The PDK used here is ASAP7 with modified .lib files: the timing, capacitance and power values were changed, while the .lef, .gds and wire RC files are unchanged. All results below are for the modified .lib, and differ from what the original PDK gives.

[config.mk]
export PLATFORM = asap7
export DESIGN_NAME = multicycle_ctrl_flat
export DESIGN_NICKNAME = d
export VERILOG_FILES = /design/src/rtl/mc_pkg.sv /design/src/rtl/multicycle_ctrl_if.sv /design/src/rtl/mc_aludec.sv /design/src/rtl/multicycle_ctrl.sv /design/src/flat_wrapper.sv
export SDC_FILE = /design/constraint.sdc
export NUM_CORES = 1
export LEC_CHECK = 0
export BUFFER_PORTS_ARGS = -buffer_cell BUFx2_ASAP7_75t_R
export CAP_MARGIN = 20
export CORE_ASPECT_RATIO = 0.75
export CORE_MARGIN = 0.75
export CORE_UTILIZATION = 50
export CORNER = TC
export DETAILED_ROUTE_END_ITERATION = 6
export PLACE_DENSITY = 0.84
export SLEW_MARGIN = 20
export SYNTH_ARGS = -nofsm -noshare
export SYNTH_HDL_FRONTEND = slang
export SYNTH_HIERARCHICAL = 1
export SYNTH_MINIMUM_KEEP_SIZE = 0
export SYNTH_SLANG_ARGS = --single-unit
export TC_NLDM_LIB_FILES = /design/modified/asap7sc7p5t_AO_RVT_TT_nldm_211120.lib /design/modified/asap7sc7p5t_INVBUF_RVT_TT_nldm_220122.lib /design/modified/asap7sc7p5t_OA_RVT_TT_nldm_211120.lib /design/modified/asap7sc7p5t_SIMPLE_RVT_TT_nldm_211120.lib /design/modified/asap7sc7p5t_SEQ_RVT_TT_nldm_220123.lib
[constraint.sdc]
# times in ps, capacitances in fF
create_clock -name clk -period 390 [get_ports clk]
set_input_delay 19.5 -clock clk [delete_from_list [all_inputs] [get_ports clk]]
set_output_delay 19.5 -clock clk [all_outputs]
set_load 3 [all_outputs]
[src/rtl/mc_pkg.sv]
// Shared types and encodings for the multi-cycle MIPS controller.
// MULTICYCLE_TRAP_EN adds the TRAP state and the trap-vector PC source.
package mc_pkg;

  localparam int unsigned OPC_W   = 6;
  localparam int unsigned FUNCT_W = 6;
  localparam int unsigned ALU_W   = 3;
  localparam int unsigned STATE_W = 4;

  typedef enum logic [STATE_W-1:0] {
    S_FETCH, S_DECODE, S_MEMADR, S_MEMRD, S_MEMWB, S_MEMWR, S_RTEXEC, S_RTWB,
    S_BEQ, S_BNE, S_IMMEXEC, S_IMMWB, S_JUMP, S_JAL, S_JR
`ifdef MULTICYCLE_TRAP_EN
    , S_TRAP
`endif
  } mc_state_t;

  localparam logic [OPC_W-1:0] OP_RTYPE = 6'h00;
  localparam logic [OPC_W-1:0] OP_J     = 6'h02;
  localparam logic [OPC_W-1:0] OP_JAL   = 6'h03;
  localparam logic [OPC_W-1:0] OP_BEQ   = 6'h04;
  localparam logic [OPC_W-1:0] OP_BNE   = 6'h05;
  localparam logic [OPC_W-1:0] OP_ADDI  = 6'h08;
  localparam logic [OPC_W-1:0] OP_SLTI  = 6'h0A;
  localparam logic [OPC_W-1:0] OP_ANDI  = 6'h0C;
  localparam logic [OPC_W-1:0] OP_ORI   = 6'h0D;
  localparam logic [OPC_W-1:0] OP_LW    = 6'h23;
  localparam logic [OPC_W-1:0] OP_SW    = 6'h2B;

  localparam logic [FUNCT_W-1:0] F_JR  = 6'h08;
  localparam logic [FUNCT_W-1:0] F_ADD = 6'h20;
  localparam logic [FUNCT_W-1:0] F_SUB = 6'h22;
  localparam logic [FUNCT_W-1:0] F_AND = 6'h24;
  localparam logic [FUNCT_W-1:0] F_OR  = 6'h25;
  localparam logic [FUNCT_W-1:0] F_SLT = 6'h2A;

  localparam logic [ALU_W-1:0] ALU_AND = 3'b000;
  localparam logic [ALU_W-1:0] ALU_OR  = 3'b001;
  localparam logic [ALU_W-1:0] ALU_ADD = 3'b010;
  localparam logic [ALU_W-1:0] ALU_SUB = 3'b110;
  localparam logic [ALU_W-1:0] ALU_SLT = 3'b111;

  localparam logic [1:0] ALUOP_ADD   = 2'b00;
  localparam logic [1:0] ALUOP_SUB   = 2'b01;
  localparam logic [1:0] ALUOP_FUNCT = 2'b10;

  localparam logic [2:0] PC_ALU    = 3'b000;
  localparam logic [2:0] PC_ALUOUT = 3'b001;
  localparam logic [2:0] PC_JUMP   = 3'b010;
  localparam logic [2:0] PC_REG    = 3'b011;
`ifdef MULTICYCLE_TRAP_EN
  localparam logic [2:0] PC_TRAP   = 3'b100;
`endif

  localparam logic [1:0] REGDST_RT = 2'b00;
  localparam logic [1:0] REGDST_RD = 2'b01;
  localparam logic [1:0] REGDST_RA = 2'b10;

  localparam logic [1:0] MEMTOREG_ALU = 2'b00;
  localparam logic [1:0] MEMTOREG_MDR = 2'b01;
  localparam logic [1:0] MEMTOREG_PC  = 2'b10;

endpackage

[src/rtl/multicycle_ctrl_if.sv]
// Controller <-> instruction register / datapath / memory signal bundle.
interface multicycle_ctrl_if #(parameter int unsigned ALUCTL_W = 3);

  logic [5:0]          opcode;
  logic [5:0]          funct;
  logic                zero;
  logic                memready;
  logic                memreq;
  logic                memwrite;
  logic                iord;
  logic                irwrite;
  logic                regwrite;
  logic [1:0]          regdst;
  logic [1:0]          memtoreg;
  logic                alusrca;
  logic [1:0]          alusrcb;
  logic                immext;
  logic [2:0]          pcsrc;
  logic                pcen;
  logic [ALUCTL_W-1:0] alucontrol;
  logic                illegal;

  modport master (
    input  opcode, funct, zero, memready,
    output memreq, memwrite, iord, irwrite, regwrite, regdst, memtoreg,
           alusrca, alusrcb, immext, pcsrc, pcen, alucontrol, illegal
  );

  modport slave (
    output opcode, funct, zero, memready,
    input  memreq, memwrite, iord, irwrite, regwrite, regdst, memtoreg,
           alusrca, alusrcb, immext, pcsrc, pcen, alucontrol, illegal
  );

endinterface

[src/rtl/mc_aludec.sv]
// ALU decoder: maps aluop and funct to an ALU code, zero-extended to ALUCTL_W.
module mc_aludec
  import mc_pkg::*;
#(
  parameter int unsigned ALUCTL_W = 3
) (
  input  logic [FUNCT_W-1:0]  funct,
  input  logic [1:0]          aluop,
  output logic [ALUCTL_W-1:0] alucontrol_c
);

  logic [ALU_W-1:0] code;

  always_comb begin
    code = ALU_ADD;
    case (aluop)
      ALUOP_SUB: code = ALU_SUB;
      ALUOP_FUNCT: begin
        // Unrecognised funct falls back to add rather than trapping.
        case (funct)
          F_SUB:   code = ALU_SUB;
          F_AND:   code = ALU_AND;
          F_OR:    code = ALU_OR;
          F_SLT:   code = ALU_SLT;
          default: code = ALU_ADD;
        endcase
      end
      default: code = ALU_ADD;
    endcase
  end

  assign alucontrol_c = ALUCTL_W'(code);

endmodule

[src/rtl/multicycle_ctrl.sv]
// Multi-cycle MIPS control FSM with memory-ready handshake and ALU decoder.
// Define MULTICYCLE_TRAP_EN to trap illegal opcodes (gated by TRAP_OPC_CHECK).
module multicycle_ctrl
  import mc_pkg::*;
#(
  parameter int unsigned ALUCTL_W       = 3,
  parameter bit          TRAP_OPC_CHECK = 1'b1
) (
  input logic               clk,
  input logic               reset,
  multicycle_ctrl_if.master bus
);

  mc_state_t          state, state_n;
  logic [1:0]         aluop;
  logic [FUNCT_W-1:0] alufunct;
  logic               memreq_c, memwrite_c, iord_c, irwrite_c, regwrite_c;
  logic [1:0]         regdst_c, memtoreg_c, alusrcb_c;
  logic               alusrca_c, immext_c, pcen_c, illegal_c;
  logic [2:0]         pcsrc_c;

  always_ff @(posedge clk) begin
    if (reset) state <= S_FETCH;
    else       state <= state_n;
  end

  always_comb begin
    state_n    = state;
    memreq_c   = 1'b0;
    memwrite_c = 1'b0;
    iord_c     = 1'b0;
    irwrite_c  = 1'b0;
    regwrite_c = 1'b0;
    regdst_c   = REGDST_RT;
    memtoreg_c = MEMTOREG_ALU;
    alusrca_c  = 1'b0;
    alusrcb_c  = 2'b00;
    immext_c   = 1'b0;
    pcsrc_c    = PC_ALU;
    pcen_c     = 1'b0;
    illegal_c  = 1'b0;
    aluop      = ALUOP_ADD;
    alufunct   = bus.funct;
    case (state)
      S_FETCH: begin
        memreq_c  = 1'b1;
        alusrcb_c = 2'b01;
        if (bus.memready) begin
          irwrite_c = 1'b1;
          pcen_c    = 1'b1;
          state_n   = S_DECODE;
        end
      end
      S_DECODE: begin
        alusrcb_c = 2'b11;
        case (bus.opcode)
          OP_LW, OP_SW: state_n = S_MEMADR;
          OP_RTYPE:     state_n = (bus.funct == F_JR) ? S_JR : S_RTEXEC;
          OP_BEQ:       state_n = S_BEQ;
          OP_BNE:       state_n = S_BNE;
          OP_ADDI, OP_ANDI, OP_ORI, OP_SLTI: state_n = S_IMMEXEC;
          OP_J:         state_n = S_JUMP;
          OP_JAL:       state_n = S_JAL;
`ifdef MULTICYCLE_TRAP_EN
          default:      state_n = TRAP_OPC_CHECK ? S_TRAP : S_FETCH;
`else
          default:      state_n = S_FETCH;
`endif
        endcase
      end
      S_MEMADR: begin
        alusrca_c = 1'b1;
        alusrcb_c = 2'b10;
        state_n   = (bus.opcode == OP_SW) ? S_MEMWR : S_MEMRD;
      end
      S_MEMRD: begin
        memreq_c = 1'b1;
        iord_c   = 1'b1;
        if (bus.memready) state_n = S_MEMWB;
      end
      S_MEMWB: begin
        memtoreg_c = MEMTOREG_MDR;
        regwrite_c = 1'b1;
        state_n    = S_FETCH;
      end
      S_MEMWR: begin
        memreq_c   = 1'b1;
        memwrite_c = 1'b1;
        iord_c     = 1'b1;
        if (bus.memready) state_n = S_FETCH;
      end
      S_RTEXEC: begin
        alusrca_c = 1'b1;
        aluop     = ALUOP_FUNCT;
        state_n   = S_RTWB;
      end
      S_RTWB: begin
        regdst_c   = REGDST_RD;
        regwrite_c = 1'b1;
        state_n    = S_FETCH;
      end
      S_BEQ, S_BNE: begin
        alusrca_c = 1'b1;
        aluop     = ALUOP_SUB;
        pcsrc_c   = PC_ALUOUT;
        pcen_c    = (state == S_BEQ) ? bus.zero : !bus.zero;
        state_n   = S_FETCH;
      end
      S_IMMEXEC: begin
        // Immediate ops reuse the funct path of the ALU decoder.
        alusrca_c = 1'b1;
        alusrcb_c = 2'b10;
        aluop     = ALUOP_FUNCT;
        case (bus.opcode)
          OP_SLTI: alufunct = F_SLT;
          OP_ANDI: begin alufunct = F_AND; immext_c = 1'b1; end
          OP_ORI:  begin alufunct = F_OR;  immext_c = 1'b1; end
          default: alufunct = F_ADD;
        endcase
        state_n = S_IMMWB;
      end
      S_IMMWB: begin
        regwrite_c = 1'b1;
        state_n    = S_FETCH;
      end
      S_JUMP: begin
        pcsrc_c = PC_JUMP;
        pcen_c  = 1'b1;
        state_n = S_FETCH;
      end
      S_JAL: begin
        regdst_c   = REGDST_RA;
        memtoreg_c = MEMTOREG_PC;
        regwrite_c = 1'b1;
        pcsrc_c    = PC_JUMP;
        pcen_c     = 1'b1;
        state_n    = S_FETCH;
      end
      S_JR: begin
        pcsrc_c = PC_REG;
        pcen_c  = 1'b1;
        state_n = S_FETCH;
      end
`ifdef MULTICYCLE_TRAP_EN
      S_TRAP: begin
        illegal_c = 1'b1;
        pcsrc_c   = PC_TRAP;
        pcen_c    = 1'b1;
        state_n   = S_FETCH;
      end
`endif
      default: state_n = S_FETCH;
    endcase
    // Reset suppresses every side effect, including an in-flight store.
    if (reset) begin
      memreq_c   = 1'b0;
      memwrite_c = 1'b0;
      irwrite_c  = 1'b0;
      regwrite_c = 1'b0;
      pcen_c     = 1'b0;
      illegal_c  = 1'b0;
    end
  end

`ifndef MULTICYCLE_TRAP_EN
  logic unused_trap_cfg;
  assign unused_trap_cfg = TRAP_OPC_CHECK;
`endif

  mc_aludec #(.ALUCTL_W(ALUCTL_W)) u_aludec (
    .funct        (alufunct),
    .aluop        (aluop),
    .alucontrol_c (bus.alucontrol)
  );

  assign bus.memreq   = memreq_c;
  assign bus.memwrite = memwrite_c;
  assign bus.iord     = iord_c;
  assign bus.irwrite  = irwrite_c;
  assign bus.regwrite = regwrite_c;
  assign bus.regdst   = regdst_c;
  assign bus.memtoreg = memtoreg_c;
  assign bus.alusrca  = alusrca_c;
  assign bus.alusrcb  = alusrcb_c;
  assign bus.immext   = immext_c;
  assign bus.pcsrc    = pcsrc_c;
  assign bus.pcen     = pcen_c;
  assign bus.illegal  = illegal_c;

endmodule

[src/flat_wrapper.sv]
// flat-port wrapper written by rule: the top's interface ports become plain ports
module multicycle_ctrl_flat import mc_pkg::*;
#(
  parameter int unsigned ALUCTL_W       = 3,
  parameter bit          TRAP_OPC_CHECK = 1'b1
)
  (clk, reset, bus_opcode, bus_funct, bus_zero, bus_memready, bus_memreq, bus_memwrite, bus_iord, bus_irwrite, bus_regwrite, bus_regdst, bus_memtoreg, bus_alusrca, bus_alusrcb, bus_immext, bus_pcsrc, bus_pcen, bus_alucontrol, bus_illegal);
  multicycle_ctrl_if #(.ALUCTL_W(ALUCTL_W)) bus_i ();
  input logic clk;
  input logic reset;
  input wire logic [$bits(bus_i.opcode)-1:0] bus_opcode;
  input wire logic [$bits(bus_i.funct)-1:0] bus_funct;
  input wire logic [$bits(bus_i.zero)-1:0] bus_zero;
  input wire logic [$bits(bus_i.memready)-1:0] bus_memready;
  output wire logic [$bits(bus_i.memreq)-1:0] bus_memreq;
  output wire logic [$bits(bus_i.memwrite)-1:0] bus_memwrite;
  output wire logic [$bits(bus_i.iord)-1:0] bus_iord;
  output wire logic [$bits(bus_i.irwrite)-1:0] bus_irwrite;
  output wire logic [$bits(bus_i.regwrite)-1:0] bus_regwrite;
  output wire logic [$bits(bus_i.regdst)-1:0] bus_regdst;
  output wire logic [$bits(bus_i.memtoreg)-1:0] bus_memtoreg;
  output wire logic [$bits(bus_i.alusrca)-1:0] bus_alusrca;
  output wire logic [$bits(bus_i.alusrcb)-1:0] bus_alusrcb;
  output wire logic [$bits(bus_i.immext)-1:0] bus_immext;
  output wire logic [$bits(bus_i.pcsrc)-1:0] bus_pcsrc;
  output wire logic [$bits(bus_i.pcen)-1:0] bus_pcen;
  output wire logic [$bits(bus_i.alucontrol)-1:0] bus_alucontrol;
  output wire logic [$bits(bus_i.illegal)-1:0] bus_illegal;
  assign bus_i.opcode = bus_opcode;
  assign bus_i.funct = bus_funct;
  assign bus_i.zero = bus_zero;
  assign bus_i.memready = bus_memready;
  assign bus_memreq = bus_i.memreq;
  assign bus_memwrite = bus_i.memwrite;
  assign bus_iord = bus_i.iord;
  assign bus_irwrite = bus_i.irwrite;
  assign bus_regwrite = bus_i.regwrite;
  assign bus_regdst = bus_i.regdst;
  assign bus_memtoreg = bus_i.memtoreg;
  assign bus_alusrca = bus_i.alusrca;
  assign bus_alusrcb = bus_i.alusrcb;
  assign bus_immext = bus_i.immext;
  assign bus_pcsrc = bus_i.pcsrc;
  assign bus_pcen = bus_i.pcen;
  assign bus_alucontrol = bus_i.alucontrol;
  assign bus_illegal = bus_i.illegal;
  multicycle_ctrl #(.ALUCTL_W(ALUCTL_W), .TRAP_OPC_CHECK(TRAP_OPC_CHECK)) u_core (.clk(clk), .reset(reset), .bus(bus_i));
endmodule
[asap7_excerpts/config.mk]
# Some lines of asap7/config.mk
# The design's config.mk overrides what is set with ?=.
export DONT_USE_CELLS          = *x1p*_ASAP7* *xp*_ASAP7*
export DONT_USE_CELLS          += SDF* ICG*
export MIN_ROUTING_LAYER       ?= M2
export MIN_CLK_ROUTING_LAYER   ?= M4
export MAX_ROUTING_LAYER       ?= M7
[asap7_excerpts/tech.lef]
# Some lines of asap7/lef/asap7_tech_1x_201209.lef
LAYER M1
  TYPE ROUTING ;
  DIRECTION VERTICAL ;
  PITCH 0.036 ;
  WIDTH 0.018 ;
END M1
LAYER M2
  TYPE ROUTING ;
  DIRECTION HORIZONTAL ;
  WIDTH 0.018 ;
  PITCH 0.045 0.036 ;
END M2
LAYER M3
  TYPE ROUTING ;
  DIRECTION VERTICAL ;
  PITCH 0.036 ;
  WIDTH 0.018 ;
END M3
LAYER M4
  TYPE ROUTING ;
  DIRECTION HORIZONTAL ;
  PITCH 0.048 ;
  WIDTH 0.024 ;
END M4
LAYER M5
  TYPE ROUTING ;
  DIRECTION VERTICAL ;
  PITCH 0.048 ;
  WIDTH 0.024 ;
END M5
LAYER M6
  TYPE ROUTING ;
  DIRECTION HORIZONTAL ;
  PITCH 0.064 ;
  WIDTH 0.032 ;
END M6
LAYER M7
  TYPE ROUTING ;
  DIRECTION VERTICAL ;
  PITCH 0.064 ;
  WIDTH 0.032 ;
  TYPE ROUTING ;
  DIRECTION VERTICAL ;
END M7
# Some lines of asap7/lef/asap7sc7p5t_28_R_1x_220121a.lef
SITE asap7sc7p5t
  CLASS CORE ;
  SIZE 0.054 BY 0.270 ;
END asap7sc7p5t
[asap7_excerpts/setRC.tcl]
# Some lines of asap7/setRC.tcl
# kohm/um and fF/um, for estimates until the routed wires are extracted.
set_layer_rc -layer M2 -resistance 4.62311E-02 -capacitance 1.84542E-01
set_layer_rc -layer M3 -resistance 3.63251E-02 -capacitance 1.53955E-01
set_layer_rc -layer M4 -resistance 2.03083E-02 -capacitance 1.89434E-01
set_layer_rc -layer M5 -resistance 1.93005E-02 -capacitance 1.71593E-01
set_layer_rc -layer M6 -resistance 1.18619E-02 -capacitance 1.76146E-01
set_layer_rc -layer M7 -resistance 1.25311E-02 -capacitance 1.47030E-01
set_wire_rc -signal -resistance 3.23151E-02 -capacitance 1.73323E-01
set_wire_rc -clock -resistance 5.13971E-02 -capacitance 1.44549E-01
[asap7_excerpts/modified/cells.lib]
/* modified .lib: these are not the original PDK's values */
/* An excerpt, not the whole library; the values are the modified ones that the flow read. It holds,
   for a selection of cell families, the type with the most instances after synthesis (run 1). It
   also covers part of the worst setup path after synthesis (run 1). Some of that path's arcs have
   their delay table, with only the index points near the path's slews and loads. Of an arc's
   conditions, only those that set its delay on the path are kept. The other tables are samples, cut
   to their first index points. Units and nominal conditions, the same in each file, are given once.
   Everything else is left out. */
/* /design/modified/asap7sc7p5t_AO_RVT_TT_nldm_211120.lib (modified) */
library (asap7sc7p5t_AO_RVT_TT_nldm_211120) {
  delay_model : table_lookup;
  capacitive_load_unit (1,ff);
  leakage_power_unit : "1pW";
  time_unit : "1ps";
  voltage_unit : "1V";
  input_threshold_pct_fall : 50;
  input_threshold_pct_rise : 50;
  nom_voltage : 0.7;
  output_threshold_pct_fall : 50;
  output_threshold_pct_rise : 50;
  slew_lower_threshold_pct_fall : 10;
  slew_lower_threshold_pct_rise : 10;
  slew_upper_threshold_pct_fall : 90;
  slew_upper_threshold_pct_rise : 90;
  lu_table_template (delay_template_7x7_x1) {
    variable_1 : input_net_transition;
    variable_2 : total_output_net_capacitance;
  }
  cell (AO21x1_ASAP7_75t_R) {
    area : 0.08748;
    leakage_power () {
      value : 81.2931;
    }
    pin (Y) {
      direction : output;
      function : "(A1 * A2) + (B)";
      max_capacitance : 46.08;
    }
    pin (A1) {
      direction : input;
      capacitance : 0.400338;
    }
    pin (A2) {
      direction : input;
      capacitance : 0.410414;
    }
    pin (B) {
      direction : input;
      capacitance : 0.410931;
    }
  }
  cell (AO32x1_ASAP7_75t_R) {
    area : 0.11664;
    pin (Y) {
      direction : output;
      function : "(A1 * A2 * A3) + (B1 * B2)";
      max_capacitance : 46.08;
      timing () {
        related_pin : "A3";
        timing_sense : positive_unate;
        timing_type : combinational;
        when : "(A1 * A2 * B1 * !B2)";
        cell_fall (delay_template_7x7_x1) {
          index_1 ("20, 40");
          index_2 ("0.72, 1.44");
          values ( \
            "49.5235, 54.556", \
            "57.0596, 62.0954" \
          );
        }
      }
    }
    pin (A1) {
      direction : input;
      capacitance : 0.361727;
    }
    pin (A2) {
      direction : input;
      capacitance : 0.300148;
    }
    pin (A3) {
      direction : input;
      capacitance : 0.335035;
    }
    pin (B1) {
      direction : input;
      capacitance : 0.318997;
    }
    pin (B2) {
      direction : input;
      capacitance : 0.288816;
    }
  }
}
/* /design/modified/asap7sc7p5t_INVBUF_RVT_TT_nldm_220122.lib (modified) */
library (asap7sc7p5t_INVBUF_RVT_TT_nldm_211120) {
  lu_table_template (delay_template_7x7_x1) {
    variable_1 : input_net_transition;
    variable_2 : total_output_net_capacitance;
  }
  power_lut_template (power_template_7x7_x1) {
    variable_1 : input_transition_time;
    variable_2 : total_output_net_capacitance;
  }
  cell (BUFx2_ASAP7_75t_R) {
    area : 0.0729;
    leakage_power () {
      value : 99.591;
    }
    pin (Y) {
      direction : output;
      function : "A";
      max_capacitance : 92.16;
      timing () {
        related_pin : "A";
        timing_sense : positive_unate;
        timing_type : combinational;
        cell_rise (delay_template_7x7_x1) {
          index_1 ("5, 10, 20, 40");
          index_2 ("1.44, 2.88, 5.76");
          values ( \
            "22.4522, 26.8481, 34.7694", \
            "24.809, 29.1125, 37.179", \
            "29.0921, 33.4246, 41.311", \
            "36.1941, 40.6624, 48.631" \
          );
        }
      }
      internal_power () {
        related_pin : "A";
        rise_power (power_template_7x7_x1) {
          index_1 ("5, 10, 20");
          index_2 ("1.44, 2.88, 5.76");
          values ( \
            "0.152938, 0.160252, 0.166856", \
            "0.14973, 0.156437, 0.163916", \
            "0.143054, 0.147335, 0.152137" \
          );
        }
      }
    }
    pin (A) {
      direction : input;
      capacitance : 0.400709;
    }
  }
  cell (INVx1_ASAP7_75t_R) {
    area : 0.04374;
    leakage_power () {
      value : 31.2069;
    }
    pin (Y) {
      direction : output;
      function : "!A";
      max_capacitance : 46.08;
      timing () {
        related_pin : "A";
        timing_sense : negative_unate;
        timing_type : combinational;
        cell_rise (delay_template_7x7_x1) {
          index_1 ("20, 40, 80");
          index_2 ("2.88, 5.76");
          values ( \
            "30.9003, 47.388", \
            "41.2247, 58.3444", \
            "56.5614, 79.3066" \
          );
        }
      }
    }
    pin (A) {
      direction : input;
      capacitance : 0.421551;
    }
  }
}
/* /design/modified/asap7sc7p5t_OA_RVT_TT_nldm_211120.lib (modified) */
library (asap7sc7p5t_OA_RVT_TT_nldm_211120) {
  lu_table_template (delay_template_7x7_x1) {
    variable_1 : input_net_transition;
    variable_2 : total_output_net_capacitance;
  }
  cell (OA21x2_ASAP7_75t_R) {
    area : 0.10206;
    leakage_power () {
      value : 90.6892;
    }
    pin (Y) {
      direction : output;
      function : "(A1 * B) + (A2 * B)";
      max_capacitance : 92.16;
      timing () {
        related_pin : "A1";
        timing_sense : positive_unate;
        timing_type : combinational;
        cell_rise (delay_template_7x7_x1) {
          index_1 ("5, 10");
          index_2 ("1.44, 2.88");
          values ( \
            "27.3454, 32.1265", \
            "29.3171, 34.095" \
          );
        }
      }
    }
    pin (A1) {
      direction : input;
      capacitance : 0.382732;
    }
    pin (A2) {
      direction : input;
      capacitance : 0.403575;
    }
    pin (B) {
      direction : input;
      capacitance : 0.395131;
    }
  }
}
/* /design/modified/asap7sc7p5t_SIMPLE_RVT_TT_nldm_211120.lib (modified) */
library (asap7sc7p5t_SIMPLE_RVT_TT_nldm_211120) {
  lu_table_template (delay_template_7x7_x1) {
    variable_1 : input_net_transition;
    variable_2 : total_output_net_capacitance;
  }
  power_lut_template (power_template_7x7_x1) {
    variable_1 : input_transition_time;
    variable_2 : total_output_net_capacitance;
  }
  cell (AND3x1_ASAP7_75t_R) {
    area : 0.08748;
    leakage_power () {
      value : 48.3648;
    }
    pin (Y) {
      direction : output;
      function : "(A * B * C)";
      max_capacitance : 46.08;
      internal_power () {
        related_pin : "C";
        rise_power (power_template_7x7_x1) {
          index_1 ("5, 10, 20");
          index_2 ("0.72, 1.44, 2.88");
          values ( \
            "0.0874963, 0.091313, 0.0954153", \
            "0.0846191, 0.0882609, 0.0923878", \
            "0.0803773, 0.0836815, 0.0857315" \
          );
        }
      }
    }
    pin (A) {
      direction : input;
      capacitance : 0.412828;
    }
    pin (B) {
      direction : input;
      capacitance : 0.387111;
    }
    pin (C) {
      direction : input;
      capacitance : 0.386603;
    }
  }
  cell (AND5x1_ASAP7_75t_R) {
    area : 0.11664;
    pin (Y) {
      direction : output;
      function : "(A * B * C * D * E)";
      max_capacitance : 368.64;
      timing () {
        related_pin : "D";
        timing_sense : positive_unate;
        timing_type : combinational;
        cell_rise (delay_template_7x7_x1) {
          index_1 ("10, 20");
          index_2 ("5.76, 11.52");
          values ( \
            "60.6283, 83.9235", \
            "62.4123, 85.7181" \
          );
        }
      }
    }
    pin (A) {
      direction : input;
      capacitance : 0.360818;
    }
    pin (B) {
      direction : input;
      capacitance : 0.327363;
    }
    pin (C) {
      direction : input;
      capacitance : 0.326714;
    }
    pin (D) {
      direction : input;
      capacitance : 0.327721;
    }
    pin (E) {
      direction : input;
      capacitance : 0.353517;
    }
  }
  cell (NAND2x1_ASAP7_75t_R) {
    area : 0.08748;
    leakage_power () {
      value : 41.9683;
    }
    pin (Y) {
      direction : output;
      function : "(!A) + (!B)";
      max_capacitance : 46.08;
      timing () {
        related_pin : "A";
        timing_sense : negative_unate;
        timing_type : combinational;
        cell_rise (delay_template_7x7_x1) {
          index_1 ("5, 10");
          index_2 ("0.72, 1.44");
          values ( \
            "13.6978, 17.6105", \
            "15.9621, 20.0033" \
          );
        }
      }
    }
    pin (A) {
      direction : input;
      capacitance : 0.831754;
    }
    pin (B) {
      direction : input;
      capacitance : 0.831878;
    }
  }
  cell (NOR2x1_ASAP7_75t_R) {
    area : 0.08748;
    leakage_power () {
      value : 45.9552;
    }
    pin (Y) {
      direction : output;
      function : "(!A * !B)";
      max_capacitance : 46.08;
      timing () {
        related_pin : "A";
        timing_sense : negative_unate;
        timing_type : combinational;
        cell_fall (delay_template_7x7_x1) {
          index_1 ("5, 10, 20, 40");
          index_2 ("0.72, 1.44");
          values ( \
            "15.5489, 19.8708", \
            "18.4437, 22.7908", \
            "24.0434, 28.9112", \
            "31.8722, 38.7022" \
          );
        }
      }
    }
    pin (A) {
      direction : input;
      capacitance : 0.941278;
    }
    pin (B) {
      direction : input;
      capacitance : 0.956149;
    }
  }
  cell (OR3x1_ASAP7_75t_R) {
    area : 0.08748;
    leakage_power () {
      value : 74.0899;
    }
    pin (Y) {
      direction : output;
      function : "(A) + (B) + (C)";
      max_capacitance : 46.08;
      timing () {
        related_pin : "A";
        timing_sense : positive_unate;
        timing_type : combinational;
        cell_rise (delay_template_7x7_x1) {
          index_1 ("5, 10, 20");
          index_2 ("0.72, 1.44, 2.88");
          values ( \
            "16.2317, 19.9653, 27.0605", \
            "18.2761, 22.0026, 29.109", \
            "21.7836, 25.5191, 32.6333" \
          );
        }
      }
    }
    pin (A) {
      direction : input;
      capacitance : 0.467292;
    }
    pin (B) {
      direction : input;
      capacitance : 0.436919;
    }
    pin (C) {
      direction : input;
      capacitance : 0.437145;
    }
  }
  cell (TIELOx1_ASAP7_75t_R) {
    area : 0.04374;
    leakage_power () {
      value : 0.629124;
    }
    pin (L) {
      direction : output;
      function : "0";
    }
  }
  cell (XOR2x2_ASAP7_75t_R) {
    area : 0.16038;
    leakage_power () {
      value : 98.1109;
    }
    pin (Y) {
      direction : output;
      function : "(A * !B) + (!A * B)";
      max_capacitance : 92.16;
      timing () {
        related_pin : "A";
        timing_sense : positive_unate;
        timing_type : combinational;
        when : "!B";
        cell_rise (delay_template_7x7_x1) {
          index_1 ("5, 10, 20");
          index_2 ("1.44, 2.88, 5.76");
          values ( \
            "23.2933, 27.2437, 34.0141", \
            "24.5131, 28.4608, 35.2311", \
            "26.7749, 30.7042, 37.4509" \
          );
        }
      }
    }
    pin (A) {
      direction : input;
      capacitance : 0.828753;
    }
    pin (B) {
      direction : input;
      capacitance : 0.874828;
    }
  }
}
/* /design/modified/asap7sc7p5t_SEQ_RVT_TT_nldm_220123.lib (modified) */
library (asap7sc7p5t_SEQ_RVT_TT_nldm_220123) {
  lu_table_template (delay_template_7x7) {
    variable_1 : input_net_transition;
    variable_2 : total_output_net_capacitance;
  }
  power_lut_template (passive_power_template_7x1) {
    variable_1 : input_transition_time;
  }
  cell (DFFHQNx1_ASAP7_75t_R) {
    area : 0.2916;
    leakage_power () {
      value : 135.545;
    }
    pin (QN) {
      direction : output;
      function : "IQN";
      max_capacitance : 46.08;
      timing () {
        related_pin : "CLK";
        timing_sense : non_unate;
        timing_type : rising_edge;
        cell_fall (delay_template_7x7) {
          index_1 ("5, 10");
          index_2 ("2.88, 5.76, 11.52");
          values ( \
            "68.3761, 82.7906, 106.723", \
            "70.3924, 84.8074, 108.734" \
          );
        }
      }
    }
    pin (CLK) {
      direction : input;
      capacitance : 0.408273;
      internal_power () {
        when : "(!D * !QN)";
        fall_power (passive_power_template_7x1) {
          index_1 ("5, 10, 20");
          values ( \
            "0.413163, 0.410692, 0.406444" \
          );
        }
      }
    }
    pin (D) {
      direction : input;
      capacitance : 0.480587;
    }
    ff (IQN,IQNN) {
      clocked_on : "CLK";
      next_state : "!D";
    }
  }
}
Results with the modified .lib:
; Word level (Yosys, flattened, before mapping)
; Cells that the tools add are included.
[totals]
out_inout_bits = 21
ff_bits = 4
[op_classes]
reduce_logical = 16
n_eq_ne = 34
muxes = 32
[op_table]
columns = cell, n
row1 = $pmux W4 S7, 2
row2 = $eq A6 B6 Y1 const B, 6
row3 = $eq A6 B4 Y1 const B, 5
row4 = $eq A4 B4 Y1 const B, 7
row5 = $eq A4 B3 Y1 const B, 4
row6 = $mux W4, 4
row7 = $mux W1, 15
row8 = $reduce_or A2 Y1, 7
row9 = $eq A6 B2 Y1 const B, 2
row10 = $eq A6 B3 Y1 const B, 2
row11 = $pmux W2 S2, 3
row12 = $pmux W2 S3, 2
row13 = $pmux W3 S4, 1
row14 = $pmux W4 S3, 1
row15 = $eq A4 B2 Y1 const B, 2
row16 = $reduce_or A4 Y1, 2
row17 = $logic_not A6 Y1, 1
row18 = $mux W6, 1
row19 = $ne A2 B2 Y1 const B, 3
row20 = $pmux W3 S2, 1
row21 = $reduce_or A3 Y1, 2
row22 = $reduce_or A5 Y1, 1
row23 = $eq A4 B1 Y1 const B, 1
row24 = $logic_not A4 Y1, 1
row25 = other kinds (6), 6

; Longest topological paths before layout
; Gate-level depths: netlist (run 1).
[logic_depth]
word_depth = 6
ltp_mapped = 10
mapped_depth_nobuf = 8

; Cells and area by module
; Netlist (run 1), hierarchy kept.
[modules_own_cells]
columns = module, cells_each, area_per_inst_um2, n_inst
row1 = multicycle_ctrl, 134, 13.297, 1
row2 = mc_aludec, 13, 1.166, 1

; Worst setup path after synthesis (run 1)
; No wires, ideal clock.
[synth_path]
path_type = flip-flop to output port
startpoint = register u_core.state[1]
endpoint = output port bus_alucontrol[2]
stages_incl_launch_ff = 10
required_ps = 370.5
arrival_time_ps = 377.5
path_slack_ps = -7.0
path_cell_list = DFFHQNx1 INVx1 AND2x2 AND3x1 AND5x1 AO22x1 BUFx2 NOR2x1 AO32x1 BUFx3
[synth_via]
elab_chain_cells = 5
elab_cells_between_ends = 16
[synth_lines]
columns = item, line
row1 = start: declaration, multicycle_ctrl.sv:14  ; mc_state_t state, state_n;
row2 = start signal: assignment, multicycle_ctrl.sv:24  ; else state <= state_n;
row3 = $eq A4 B4 Y1 *, multicycle_ctrl.sv:44  ; case (state)
row4 = $mux W6 *, multicycle_ctrl.sv:44
row5 = named net u_core.alufunct[0], multicycle_ctrl.sv:16  ; logic [FUNCT_W-1:0] alufunct;
row6 = $eq A6 B6 Y1, mc_aludec.sv:20  ; case (funct)
row7 = $pmux W3 S4 *, mc_aludec.sv:20
row8 = $pmux W3 S2 *, mc_aludec.sv:16  ; case (aluop)
row9 = end: declaration, flat_wrapper.sv:27  ; output wire logic [$bits(bus_i.alucontrol)-1:0] bus_alucontrol;
; Mark *: on every way through the listed nets, which the timed path passes. The rest lies on a longest branch.

; Final worst setup path (run 1)
[layout_path]
startpoint = register u_core.state[3]
endpoint = output port bus_alucontrol[2]
[layout_via]
elab_chain_cells = 5
elab_cells_between_ends = 16
[layout_lines]
columns = item, line
row1 = $eq A4 B4 Y1 / $eq A4 B3 Y1 (equally long branches), multicycle_ctrl.sv:44
row2 = "$mux W6, or another cell as far along", multicycle_ctrl.sv:44
row3 = $eq A6 B6 Y1 / $pmux W2 S2 (equally long branches), "mc_aludec.sv:20, multicycle_ctrl.sv:44"
row4 = "$pmux W3 S4, or another cell as far along", mc_aludec.sv:20
row5 = $pmux W3 S2 *, mc_aludec.sv:16
; Every way passes the cells marked *; elsewhere a longest branch is shown, timed or not.

; Cells and area after synthesis (run 1), for the excerpt's cell types
[synth_cells_by_type]
columns = lib_cell, n, area_um2
row1 = BUFx2, 27, 1.968
row2 = INVx1, 14, 0.612
row3 = AND3x1, 11, 0.962
row4 = OA21x2, 8, 0.816
row5 = NOR2x1, 8, 0.700
row6 = AO21x1, 5, 0.437
row7 = OR3x1, 5, 0.437
row8 = DFFHQNx1, 4, 1.166
row9 = XOR2x2, 4, 0.642
row10 = NAND2x1, 4, 0.350
row11 = AND5x1, 3, 0.350
row12 = AO32x1, 3, 0.350
row13 = TIELOx1, 1, 0.044
row14 = types not in the excerpt (19), 50, 5.628
row15 = all cells, 147, 14.463

; Slew, load and delay along the worst setup path after synthesis (run 1)
; No wires, ideal clock.
[synth_path_start]
path_type = flip-flop to output port
launch_clk_at_ps = 0.0
[synth_arcs]
columns = lib_cell, pins, edges, input_transition_ps, output_load_fF, arc_delay_ps
row1 = DFFHQNx1, CLK -> QN, rise -> fall, 0.0, 2.90, 66.4
row2 = INVx1, A -> Y, fall -> rise, 40.7, 3.12, 42.9
row3 = AND2x2, A -> Y, rise -> rise, 52.5, 0.67, 26.5
row4 = AND3x1, C -> Y, rise -> rise, 9.6, 1.07, 25.7
row5 = AND5x1, D -> Y, rise -> rise, 15.9, 3.69, 53.3
row6 = AO22x1, B1 -> Y, rise -> rise, 41.5, 0.40, 38.1
row7 = BUFx2, A -> Y, rise -> rise, 15.4, 1.32, 26.7
row8 = NOR2x1, A -> Y, rise -> fall, 13.5, 0.71, 20.3
row9 = AO32x1, A3 -> Y, fall -> fall, 20.3, 0.47, 47.9
row10 = BUFx3, A -> Y, fall -> fall, 15.1, 3.00, 29.6
[synth_path_end]
arrival_time_ps = 377.5
required_ps = 370.5
path_slack_ps = -7.0

Results with the modified .lib:
==> summary.md, run 1 <==
| Metric | Value |
|---|---|
| Area share of and/or/nand/nor cells after synthesis | `between 30% and 40%` |
| Row cnt | `17` |
| Critical path launch point type | `flip-flop` |
| Final core area utilization | `~60%` |
| Max Root-Sink Buffers | `2` |
| CP Launch Point | `u_core/state[3]` |
| Hold_buf cts | `0` |
| Critical Path RT | `371 ps` |
| Prevailing post-synth register cell | `DFFHQNx1` |
| Worst-skew pair later-pin latency | `about 44 ps` |
| Area after DPL | `between 15 and 20 µm²` |
| Gr usage total | `8.503%` |
| Reg with most FFs | `u_core/state` |
| Worst slew pin tran | `59.47 ps` |
| Final Critical Period | `roughly 380 ps` |
| #FFs+latches synth | `4` |
| Detailed Route Iter0 Violations | `7` |
| Post-route cell area | `between 15 and 20 µm²` |
| Internal reg-to-reg setup slack | `40 ps` |
| Total grt overflow | `0` |
| Critical-path maximum fanout | `8` |
| Vias in the first global route | `roughly 1,200` |
| Critical path endpoint | `bus_alucontrol[2]` |
| Largest family of logic cells by synthesized area | `simple AND/OR/NAND/NOR gates` |
| Worst path slowest cell | `DFFHQNx1` |
| RePlAce Congestion | `between 0.4 and 0.5` |
| PortBufs | `34` |
| Max-slew headroom | `roughly 81%` |
| Core box area | `roughly 28 µm²` |
| Compound-gate portion of the synthesized area | `roughly a quarter` |
| Final Max Tran Viols | `0` |
| Unrepaired setup endpoints after global routing | `true` |
| Async S/R FF share, synth | `0%` |
| Global-route wire length before repair | `around 520 µm` |
| TritonCTS Buffers | `3` |
| NumNets Final | `approximately 180` |
| Synth-to-layout area growth | `17.34%` |
| CTS clock-pin slew for the worst setup and hold paths | `around 12 ps` |
| Outcome | `finished, final reports clean` |
| Adder-Cell Fraction of Synth Area | `0%` |
| Diode count | `0` |
| Warnings from Yosys | `34` |
| DRC Markers | `0` |
| Die area | `between 40 and 50 µm²` |
| Via/cell ratio | `~6.8` |
| Slowest stage delay, CP | `69 ps` |
| DRT Pass-1 Iters | `2` |
| Worst Clk Skew | `1.579 ps` |
| Setup crit end kind | `output pin` |
| Top Registers | `u_core/state x4` |
| CTS Root Cell | `BUFx2` |
| XOR/XNOR Fraction of Synth Area | `between 6 and 7%` |
| Wirelength per Cell | `around 1.7 µm` |
| DP HPWL | `roughly 250 µm` |
| PD cells | `about 4800 nW/µm²` |
| Worst Setup Path Type | `flip-flop to output pin` |
| Crit-path cells | `INVx3 > AND3x1 > AND5x1 > AO22x2 > NOR2x1 > AO32x1 > BUFx3` |
| Cell Area, Synth | `approximately 14 µm²` |
| HP Class | `input pin to flip-flop` |
| Largest net degree at the start of global routing | `16` |
| RR Endpoint | `u_core/state[2]` |
| Lkg Pwr | `10.20 nW` |
| Fin. Hold Viols | `0` |
| Fill cells | `162` |
| Max reg flops | `4` |
| Max-Cap Viols | `0` |
| Final setup fails | `0` |
| IO Pins | `37` |
| Reg2Reg Depth | `7` |
| Reg-to-reg startpoint | `u_core/state[2]` |
| Vias | `approximately 1,400` |
| CP arrival | `363 ps` |
| Post-Syn Instances | `approximately 150` |
| Sequential area share after synthesis | `8.065%` |
| Die H | `between 6 and 7 µm` |
| Drt total wl | `~330 µm` |
| Fraction of layout cells with a size suffix above 1 | `a little over half` |
| Routed Antenna Nets | `0` |
| Maximum operating frequency | `around 2600 MHz` |
| Period utilisation layout | `98.20%` |
| Hold wc startpoint | `reset` |
| Clk sinks | `4` |
| Netlist cell types | `32` |
| Maximum vdd drop | `approximately 0.96 mV` |
| Syn Area/Cell | `roughly 0.1 µm²` |
| Initial Util | `51.19%` |
| Die W | `between 7 and 8 µm` |
| CTS tree | `built` |
| Max H-tree Level | `1` |
==> logic make-up after synthesis <==
group,Yosys count
compound gates,29
xor+xnor,6
buf+inv,50
flops,4
other cells,1
simple gates,57
==> stage by stage <==
step / TNS (ps) / total power, mW / instances / hold WS (ps) / setup WS, ps
floorplan: 0 / 0.06122 / 148 / 48.94 / 5.252
global placement: 0 / 0.06372 / 188 / 52.77 / 41.95
detailed placement: 0 / 0.06474 / 188 / 55.01 / 32.46
CTS: 0 / 0.07903 / 197 / 7.712 / 0.2211
global route: -9.964 / 0.08505 / 200 / 8.420 / -5.478
finish: 0 / 0.08123 / 200 / 7.316 / 7.032
==> metal layers <==
metal  vias to the layer above  wire [µm]  GRT usage, %  share of wire, %
M1                         529          -             -                 -
M2                         692        126         18.96                38
M3                         111        153         17.79                46
M4                          19         38         2.063                12
M5                           0         12         2.200               3.6
M6                           0          0             0                 0
M7                           -          0             0                 0
==> synthesized netlist by cell type (4+ instances only) <==
| cell type | n | area (µm²) |
|---|---|---|
| BUFx2 | 27 | 1.968 |
| INVx1 | 14 | 0.6124 |
| AND3x1 | 11 | 0.9623 |
| AND2x2 | 8 | 0.6998 |
| NOR2x1 | 8 | 0.6998 |
| OA21x2 | 8 | 0.8165 |
| AND4x1 | 7 | 0.7144 |
| AO21x1 | 5 | 0.4374 |
| OR3x1 | 5 | 0.4374 |
| DFFHQNx1 | 4 | 1.166 |
| NAND2x1 | 4 | 0.3499 |
| XOR2x2 | 4 | 0.6415 |
==> what timing repair did <==
action | in CTS | in global routing
pin swaps | 4 | 6
endpoints found under the setup margin | 2 | 3
gates resized for setup | 5 | 5
setup buffers | 6 | 3
==> placed cells by master, fill, tap and decap left out, types with 2 or more instances in the layout <==
cell      count
AND2x2        8
AND3x1       11
AND4x1        7
AND5x1        3
AO21x1        4
AO22x1        2
AO32x1        3
AOI211x1      2
AOI21x1       2
BUFx2        35
BUFx3        14
BUFx6f        2
DFFHQNx1      4
INVx1        12
INVx2         4
NAND2x1       4
NOR2x1        8
OA211x2       3
OA21x2        8
OR2x2         3
OR3x1         5
OR4x1         3
OR5x1         3
TIELOx1       2
XOR2x2        4
==> how the worst min path moves through the flow <==
| stage | end | depth (start not counted) |
|---|---|---|
| floorplan | u_core/state[2] | 2 |
| global placement | u_core/state[2] | 2 |
| detailed placement | u_core/state[2] | 2 |
| CTS | u_core/state[2] | 2 |
| global route | u_core/state[3] | 2 |
| finish | u_core/state[3] | 2 |
==> report_power, final <==
group          internal (mW)  leakage [nW]  switching [mW]
clock network        0.00675         0.149         0.00409
logic                 0.0275          9.52          0.0305
registers             0.0109         0.526         0.00147
total                 0.0451          10.2          0.0361
==> area by class of cell <==
class                           count  area, µm²  share of cell area [%]
Sequential cell                     4      1.166                   6.873
Timing Repair Buffer               48      3.849                   22.68
Tap cell                           34     0.9914                   5.842
Multi-Input combinational cell     92      9.827                   57.90
Inverter                           17     0.8311                   4.897
Clock buffer                        3     0.2187                   1.289
Tie cell                            2    0.08748                  0.5155
==> worst max-delay path: cells and delay by family (launching register included) <==
family                 cells  cell delay (ps)
buffers and inverters      2               60
and+or+nand+nor            3              103
DFF                        1               69
AOI/OAI and AO/OA          2               86
Note: power is estimated with default switching activity, not from simulation.
==> inputs of run 2 (changes only) <==
==> constraint.sdc (replaced) <==
# times in ps, capacitances in fF
create_clock -name clk -period 420 [get_ports clk]
set_input_delay 21 -clock clk [delete_from_list [all_inputs] [get_ports clk]]
set_output_delay 21 -clock clk [all_outputs]
set_load 3 [all_outputs]
Results with the modified .lib:
==> run 2 against run 1 <==
  * Core utilization fell by 2.6 points
  * Clock skew grew 1.1 ps
  * Worst setup slack better by 9.9 ps
  * Wire length fell by 14%
  * Clock power is 5% lower
  * Die area unchanged
  * Critical path depth is the same
  * Sequential share of layout area up 0.31 points
  * Final cell count down 3.5%
  * Combinational power shrank 14%
  * Critical path type unchanged
==> summary.md, run 2 (synthesis results as in run 1) <==
| Metric | Value |
|---|---|
| Outcome | `finished, final reports clean (unchanged)` |
| Setup crit end kind | `output pin (unchanged)` |
| Final setup fails | `0 (unchanged)` |
| DP HPWL | `230 µm (was 248.1 µm)` |
| Vias | `1,278 (was 1,351)` |
| Reg with most FFs | `u_core/state (unchanged)` |
| Critical-path maximum fanout | `15 (was 8)` |
| Max reg flops | `4 (unchanged)` |
| Critical path launch point type | `flip-flop (unchanged)` |
| HP Class | `input pin to flip-flop (unchanged)` |
| Detailed Route Iter0 Violations | `16 (was 7)` |
| Vias in the first global route | `1,241 (was 1,237)` |
| NumNets Final | `177 (was 184)` |
| Die W | `7.710 µm (unchanged)` |
| Die area | `47.48 µm² (unchanged)` |
| Post-route total power | `71.83 µW (was 81.23 µW)` |
| RePlAce Congestion | `0.4954 (was 0.4858)` |
| Maximum operating frequency | `between 2000 and 2500 MHz` |
| Worst Setup Path Type | `flip-flop to output pin (unchanged)` |
| Gr usage total | `7.857% (was 8.503%)` |
| Initial Util | `51.19% (unchanged)` |
| TritonCTS Buffers | `3 (unchanged)` |
| CTS clock-pin slew for the worst setup and hold paths | `13 ps (was 12 ps)` |
| Via/cell ratio | `6.622 (was 6.755)` |
| Final Critical Period | `~400 ps` |
| Fraction of layout cells with a size suffix above 1 | `49.06% (was 53.01%)` |
| DRC Markers | `0 (unchanged)` |
| Die H | `6.158 µm (unchanged)` |
| Max-Cap Viols | `0 (unchanged)` |
| Commonest cells after routing, fill and taps aside | `37 x BUFx2, 13 x INVx1, 11 x AND3x1 (was 35 x BUFx2, 14 x BUFx3, 12 x INVx1, 11 x AND3x1)` |
| CTS Root Cell | `BUFx2 (unchanged)` |
| Period utilisation layout | `95.96%` |
| Row cnt | `17 (unchanged)` |
| Wirelength per Cell | `1.477 µm (was 1.650 µm)` |
| Worst slew pin tran | `69.90 ps (was 59.47 ps)` |
| Area after DPL | `15.75 µm² (was 15.76 µm²)` |
| Max Root-Sink Buffers | `2 (unchanged)` |
| Hold Path Cell Cnt | `2 (unchanged)` |
| IO Pins | `37 (unchanged)` |
| PD cells | `4426 nW/µm² (was 4786 nW/µm²)` |
| Final Max Tran Viols | `0 (unchanged)` |
| Core box area | `28.26 µm² (unchanged)` |
| PortBufs | `34 (unchanged)` |
| Worst Clk Skew | `2.661 ps (was 1.579 ps)` |
| Max H-tree Level | `1 (unchanged)` |
| Largest net degree at the start of global routing | `16 (unchanged)` |
| Total grt overflow | `0 (unchanged)` |
| Diode count | `0 (unchanged)` |
| Reg2Reg Depth | `6 (was 7)` |
| Critical Path RT | `399 ps (was 371 ps)` |
| Setup tns final | `0 ps (unchanged)` |
| Drt total wl | `285 µm (was 330 µm)` |
| Fill cells | `164 (was 162)` |
| Synth-to-layout area growth | `12.20% (was 17.34%)` |
| Routed Antenna Nets | `0 (unchanged)` |
| Clk sinks | `4 (unchanged)` |
| Maximum vdd drop | `0.9224 mV (was 0.9585 mV)` |
| Unrepaired setup endpoints after global routing | `true (unchanged)` |
| Most common cell after layout, fill and taps aside | `BUFx2 (unchanged)` |
| Fin. Hold Viols | `0 (unchanged)` |
| Lkg Pwr | `9.120 nW (was 10.20 nW)` |
| Post-route cell area | `16.23 µm² (was 16.97 µm²)` |
| DRT Pass-1 Iters | `2 (unchanged)` |
| Worst-skew pair later-pin latency | `46 ps (was 44 ps)` |
| CTS tree | `built (unchanged)` |
| Max-slew headroom | `78.16% (was 81.42%)` |
| Global-route wire length before repair | `481 µm (was 515 µm)` |
| CP arrival | `382 ps (was 363 ps)` |
| Top Registers | `u_core/state x4 (unchanged)` |
run 2: cell count changes in the layout (fill, tap and decap cells not counted), sizes merged:
cell,previous run,this run
BUF,51,44
run 2: through the flow:
step	hold WS [ps]	util, %	worst slack, ps	cells
2_1_floorplan	50.44	-	21.46	148
3_3_place_gp	53.72	55.73	62.52	188
3_5_place_dp	54.78	55.73	50.06	188
4_1_cts	4.217	56.55	10.38	191
5_1_grt	5.640	57.43	0.4271	193
6_report	4.636	57.43	16.96	193
run 2: final timing paths:
path | to | start | slack, ps
max | bus_alucontrol[2] | u_core/state[2] | 17
max reg2reg | u_core/state[2] | u_core/state[0] | 99
min | u_core/state[2] | reset | 5
min reg2reg | u_core/state[2] | u_core/state[2] | 124
run 2: where the power goes:
group | internal (mW) | switching, mW
Combinational | 0.0231 | 0.0268
Sequential | 0.0102 | 0.00143
Clock | 0.00627 | 0.00406
run 2: layout make-up:
cell class	count	area (µm²)	share of cell area, %
clock buffers	3	0.2187	1.348
inverters	17	0.8165	5.031
multi-input cells	92	9.798	60.38
flip-flops and latches	4	1.166	7.188
well taps	34	0.9914	6.110
tie cells	2	0.08748	0.5391
repair buffers	41	3.149	19.41
run 2: worst max-delay path: stages (launching register included):
cell and delay [ps]:
DFFHQNx1 62, BUFx4f 41, AND3x1 34, AND5x1 45
AO22x1 41, NOR2x1 28, AO32x1 51, BUFx2 33
run 2: metal layers:
metal,part of all wire (%),global-route usage [%],wire [µm]
M2,38,17.86,108
M4,13,2.870,36
M6,0,0,0
M7,0,0,0
M3,46,15.15,130
M5,3.2,2.300,9
run 2: what timing repair did:
item,CTS,global route
hold buffers,0,0
pin swaps,0,0
resized for setup,1,3
setup buffers,0,2
setup endpoints to repair,1,2
hold endpoints to repair,0,0
==> inputs of run 3 (changes only) <==
--- a/config.mk
+++ b/config.mk
@@ -8,7 +8,6 @@
 export BUFFER_PORTS_ARGS = -buffer_cell BUFx2_ASAP7_75t_R
 export CAP_MARGIN = 20
 export CORE_ASPECT_RATIO = 0.75
-export CORE_MARGIN = 0.75
 export CORE_UTILIZATION = 50
 export CORNER = TC
 export DETAILED_ROUTE_END_ITERATION = 6
Results with the modified .lib:
==> run 3 against run 2 <==
  * Worst setup slack worse by 2.7 ps
  * Sequential cell count did not move
  * Total power shrank 2.0%
  * Critical path depth rose by 1
  * Sequential share of layout area is 0.17 points higher
  * Die area grew 15%
  * Worst hold slack better by 0.34 ps
  * Largest power group unchanged
  * Highest routed layer unchanged
==> summary.md, run 3 (synthesis results as in run 1) <==
| Metric | Value |
|---|---|
| Row cnt | `16 (was 17)` |
| Worst path bufs/invs | `2 (unchanged)` |
| Synth-to-layout area growth | `9.580% (was 12.20%)` |
| Period utilisation layout | `96.60% (was 95.96%)` |
| DRT Pass-1 Iters | `3 (was 2)` |
| Drt total wl | `314 µm (was 285 µm)` |
| CTS Root Cell | `BUFx2 (unchanged)` |
| Worst Clk Skew | `1.757 ps (was 2.661 ps)` |
| Hold_buf cts | `0 (unchanged)` |
| Hold Path Cell Cnt | `2 (unchanged)` |
| Max reg flops | `4 (unchanged)` |
| Setup crit end kind | `output pin (unchanged)` |
| Crit path max-delay family | `simple AND/OR/NAND/NOR gates (unchanged)` |
| Inst Count DP | `185 (was 188)` |
| Reg with most FFs | `u_core/state (unchanged)` |
| Final Max Tran Viols | `0 (unchanged)` |
| Worst-skew pair later-pin latency | `45 ps (was 46 ps)` |
| HP Class | `input pin to flip-flop (unchanged)` |
| Largest net degree at the start of global routing | `16 (unchanged)` |
| Max H-tree Level | `1 (unchanged)` |
| Gr usage total | `7.203% (was 7.857%)` |
| Wirelength per Cell | `1.670 µm (was 1.477 µm)` |
| PD cells | `4443 nW/µm² (was 4426 nW/µm²)` |
| Worst path slowest cell | `DFFHQNx1 (unchanged)` |
| NumNets Final | `174 (was 177)` |
| Final WS setup | `14.27 ps (was 16.96 ps)` |
| Post-route total power | `70.42 µW (was 71.83 µW)` |
| Reg2Reg Depth | `6 (unchanged)` |
| Max-Cap Viols | `0 (unchanged)` |
| Lkg Pwr | `8.664 nW (was 9.120 nW)` |
| CTS tree | `built (unchanged)` |
| TritonCTS Buffers | `3 (unchanged)` |
| DP HPWL | `258.2 µm (was 230 µm)` |
| Outcome | `finished, final reports clean (unchanged)` |
| Setup tns final | `0 ps (unchanged)` |
| Max Root-Sink Buffers | `2 (unchanged)` |
| WHS Endpoint | `u_core/state[2] (unchanged)` |
| Core box area | `26.59 µm² (was 28.26 µm²)` |
| Resize count post-CTS | `0 (was 1)` |
| PortBufs | `34 (unchanged)` |
| Commonest cells after routing, fill and taps aside | `37 x BUFx2, 13 x INVx1, 11 x AND3x1 (unchanged)` |
| Hold wc startpoint | `reset (unchanged)` |
| Vias in the first global route | `1,217 (was 1,241)` |
| Maximum operating frequency | `2465 MHz (was 2481 MHz)` |
| Most common cell after layout, fill and taps aside | `BUFx2 (unchanged)` |
| Top Registers | `u_core/state x4 (unchanged)` |
| Critical Path RT | `399 ps (about the same)` |
| Vias | `1,265 (was 1,278)` |
| Global-route wire length before repair | `513 µm (was 481 µm)` |
| Fin. Hold Viols | `0 (unchanged)` |
| Detailed Route Iter0 Violations | `62 (was 16)` |
| Reg-to-reg startpoint | `u_core/state[0] (unchanged)` |
| Critical-path maximum fanout | `8 (was 15)` |
| Critical path launch point type | `flip-flop (unchanged)` |
| Routed Antenna Nets | `0 (unchanged)` |
| Die H | `6.658 µm (was 6.158 µm)` |
| Internal reg-to-reg setup slack | `97 ps (was 99 ps)` |
| Maximum vdd drop | `0.7471 mV (was 0.9224 mV)` |
| Unrepaired setup endpoints after global routing | `false (was true)` |
| Initial Util | `54.38% (was 51.19%)` |
| Worst slew pin tran | `71.91 ps (was 69.90 ps)` |
| RePlAce Congestion | `0.4939 (was 0.4954)` |
| Max-slew headroom | `77.53% (was 78.16%)` |
| CP Launch Point | `u_core/state[1] (was u_core/state[2])` |
| Die W | `8.210 µm (was 7.710 µm)` |
| RR Endpoint | `u_core/state[2] (unchanged)` |
| IO Pins | `37 (unchanged)` |
| Total grt overflow | `0 (unchanged)` |
| Via/cell ratio | `6.729 (was 6.622)` |
| Final Critical Period | `405.7 ps (was 403.0 ps)` |
| DRC Markers | `0 (unchanged)` |
| Slowest stage delay, CP | `61 ps (was 62 ps)` |
| Final setup fails | `0 (unchanged)` |
| Final non-filler cell total | `188 (was 193)` |
| Crit-path cells | `INVx2 > AND2x2 > AND3x1 > AND5x1 > AO22x1 > NOR2x1 > AO32x1 > BUFx2 (was BUFx4f > AND3x1 > AND5x1 > AO22x1 > NOR2x1 > AO32x1 > BUFx2)` |
| Fraction of layout cells with a size suffix above 1 | `48.72% (was 49.06%)` |
| Place WS | `53.30 ps (was 50.06 ps)` |
| CP arrival | `385 ps (was 382 ps)` |
| Worst Setup Path Type | `flip-flop to output pin (unchanged)` |
| CTS clock-pin slew for the worst setup and hold paths | `12 ps (was 13 ps)` |
| Clk sinks | `4 (unchanged)` |
| Post-CTS setup repair buffer count | `0 (unchanged)` |
| Diode count | `0 (unchanged)` |
| Die area | `54.66 µm² (was 47.48 µm²)` |
run 3: cell count changes in the layout (fill, tap and decap cells not counted):
cell,previous run,this run
AO21x2,0,1
BUFx4f,2,0
INVx3,1,0
AO21x1,5,4
INVx2,3,4
BUFx3,5,4
run 3: worst max path at each step:
stage                         to  slack [ps]  cells after the start
5_1_grt        bus_alucontrol[0]           2                      9
3_5_place_dp   bus_alucontrol[2]          53                      8
6_report       bus_alucontrol[2]          14                      8
4_1_cts        bus_alucontrol[2]           3                      8
3_3_place_gp   bus_alucontrol[2]          63                      8
2_1_floorplan  bus_alucontrol[2]          21                      9
run 3: layout make-up:
type,instances,area [µm²]
Multi-Input combinational cell,92,9.812
Fill cell,173,10.75
Clock buffer,3,0.2187
Tie cell,2,0.08748
Tap cell,32,0.9331
Inverter,17,0.8019
Sequential cell,4,1.166
Timing Repair Buffer,38,2.829
run 3: where the power goes:
group,total (mW),switching (mW),internal [mW]
Clock,0.0102,0.00391,0.00627
Combinational,0.0489,0.0273,0.0216
Sequential,0.0114,0.00123,0.0102
run 3: stage by stage:
stage                     hold slack [ps]  util [%]  instance area (µm²)
after floorplan                     50.44         -                14.51
after global placement              54.05     58.66                15.60
after detailed placement            54.18     58.66                15.60
after CTS                           4.976     59.48                15.82
after global routing                4.391     59.59                15.85
final                               4.975     59.59                15.85
run 3: metal layers:
layer	GRT usage (%)	vias to the layer above	routed length, µm
M7	0	-	0
M6	0	0	0
M5	1.419	0	9
M4	3.321	16	45
M3	14.03	96	146
M2	16.29	645	113
M1	-	508	-
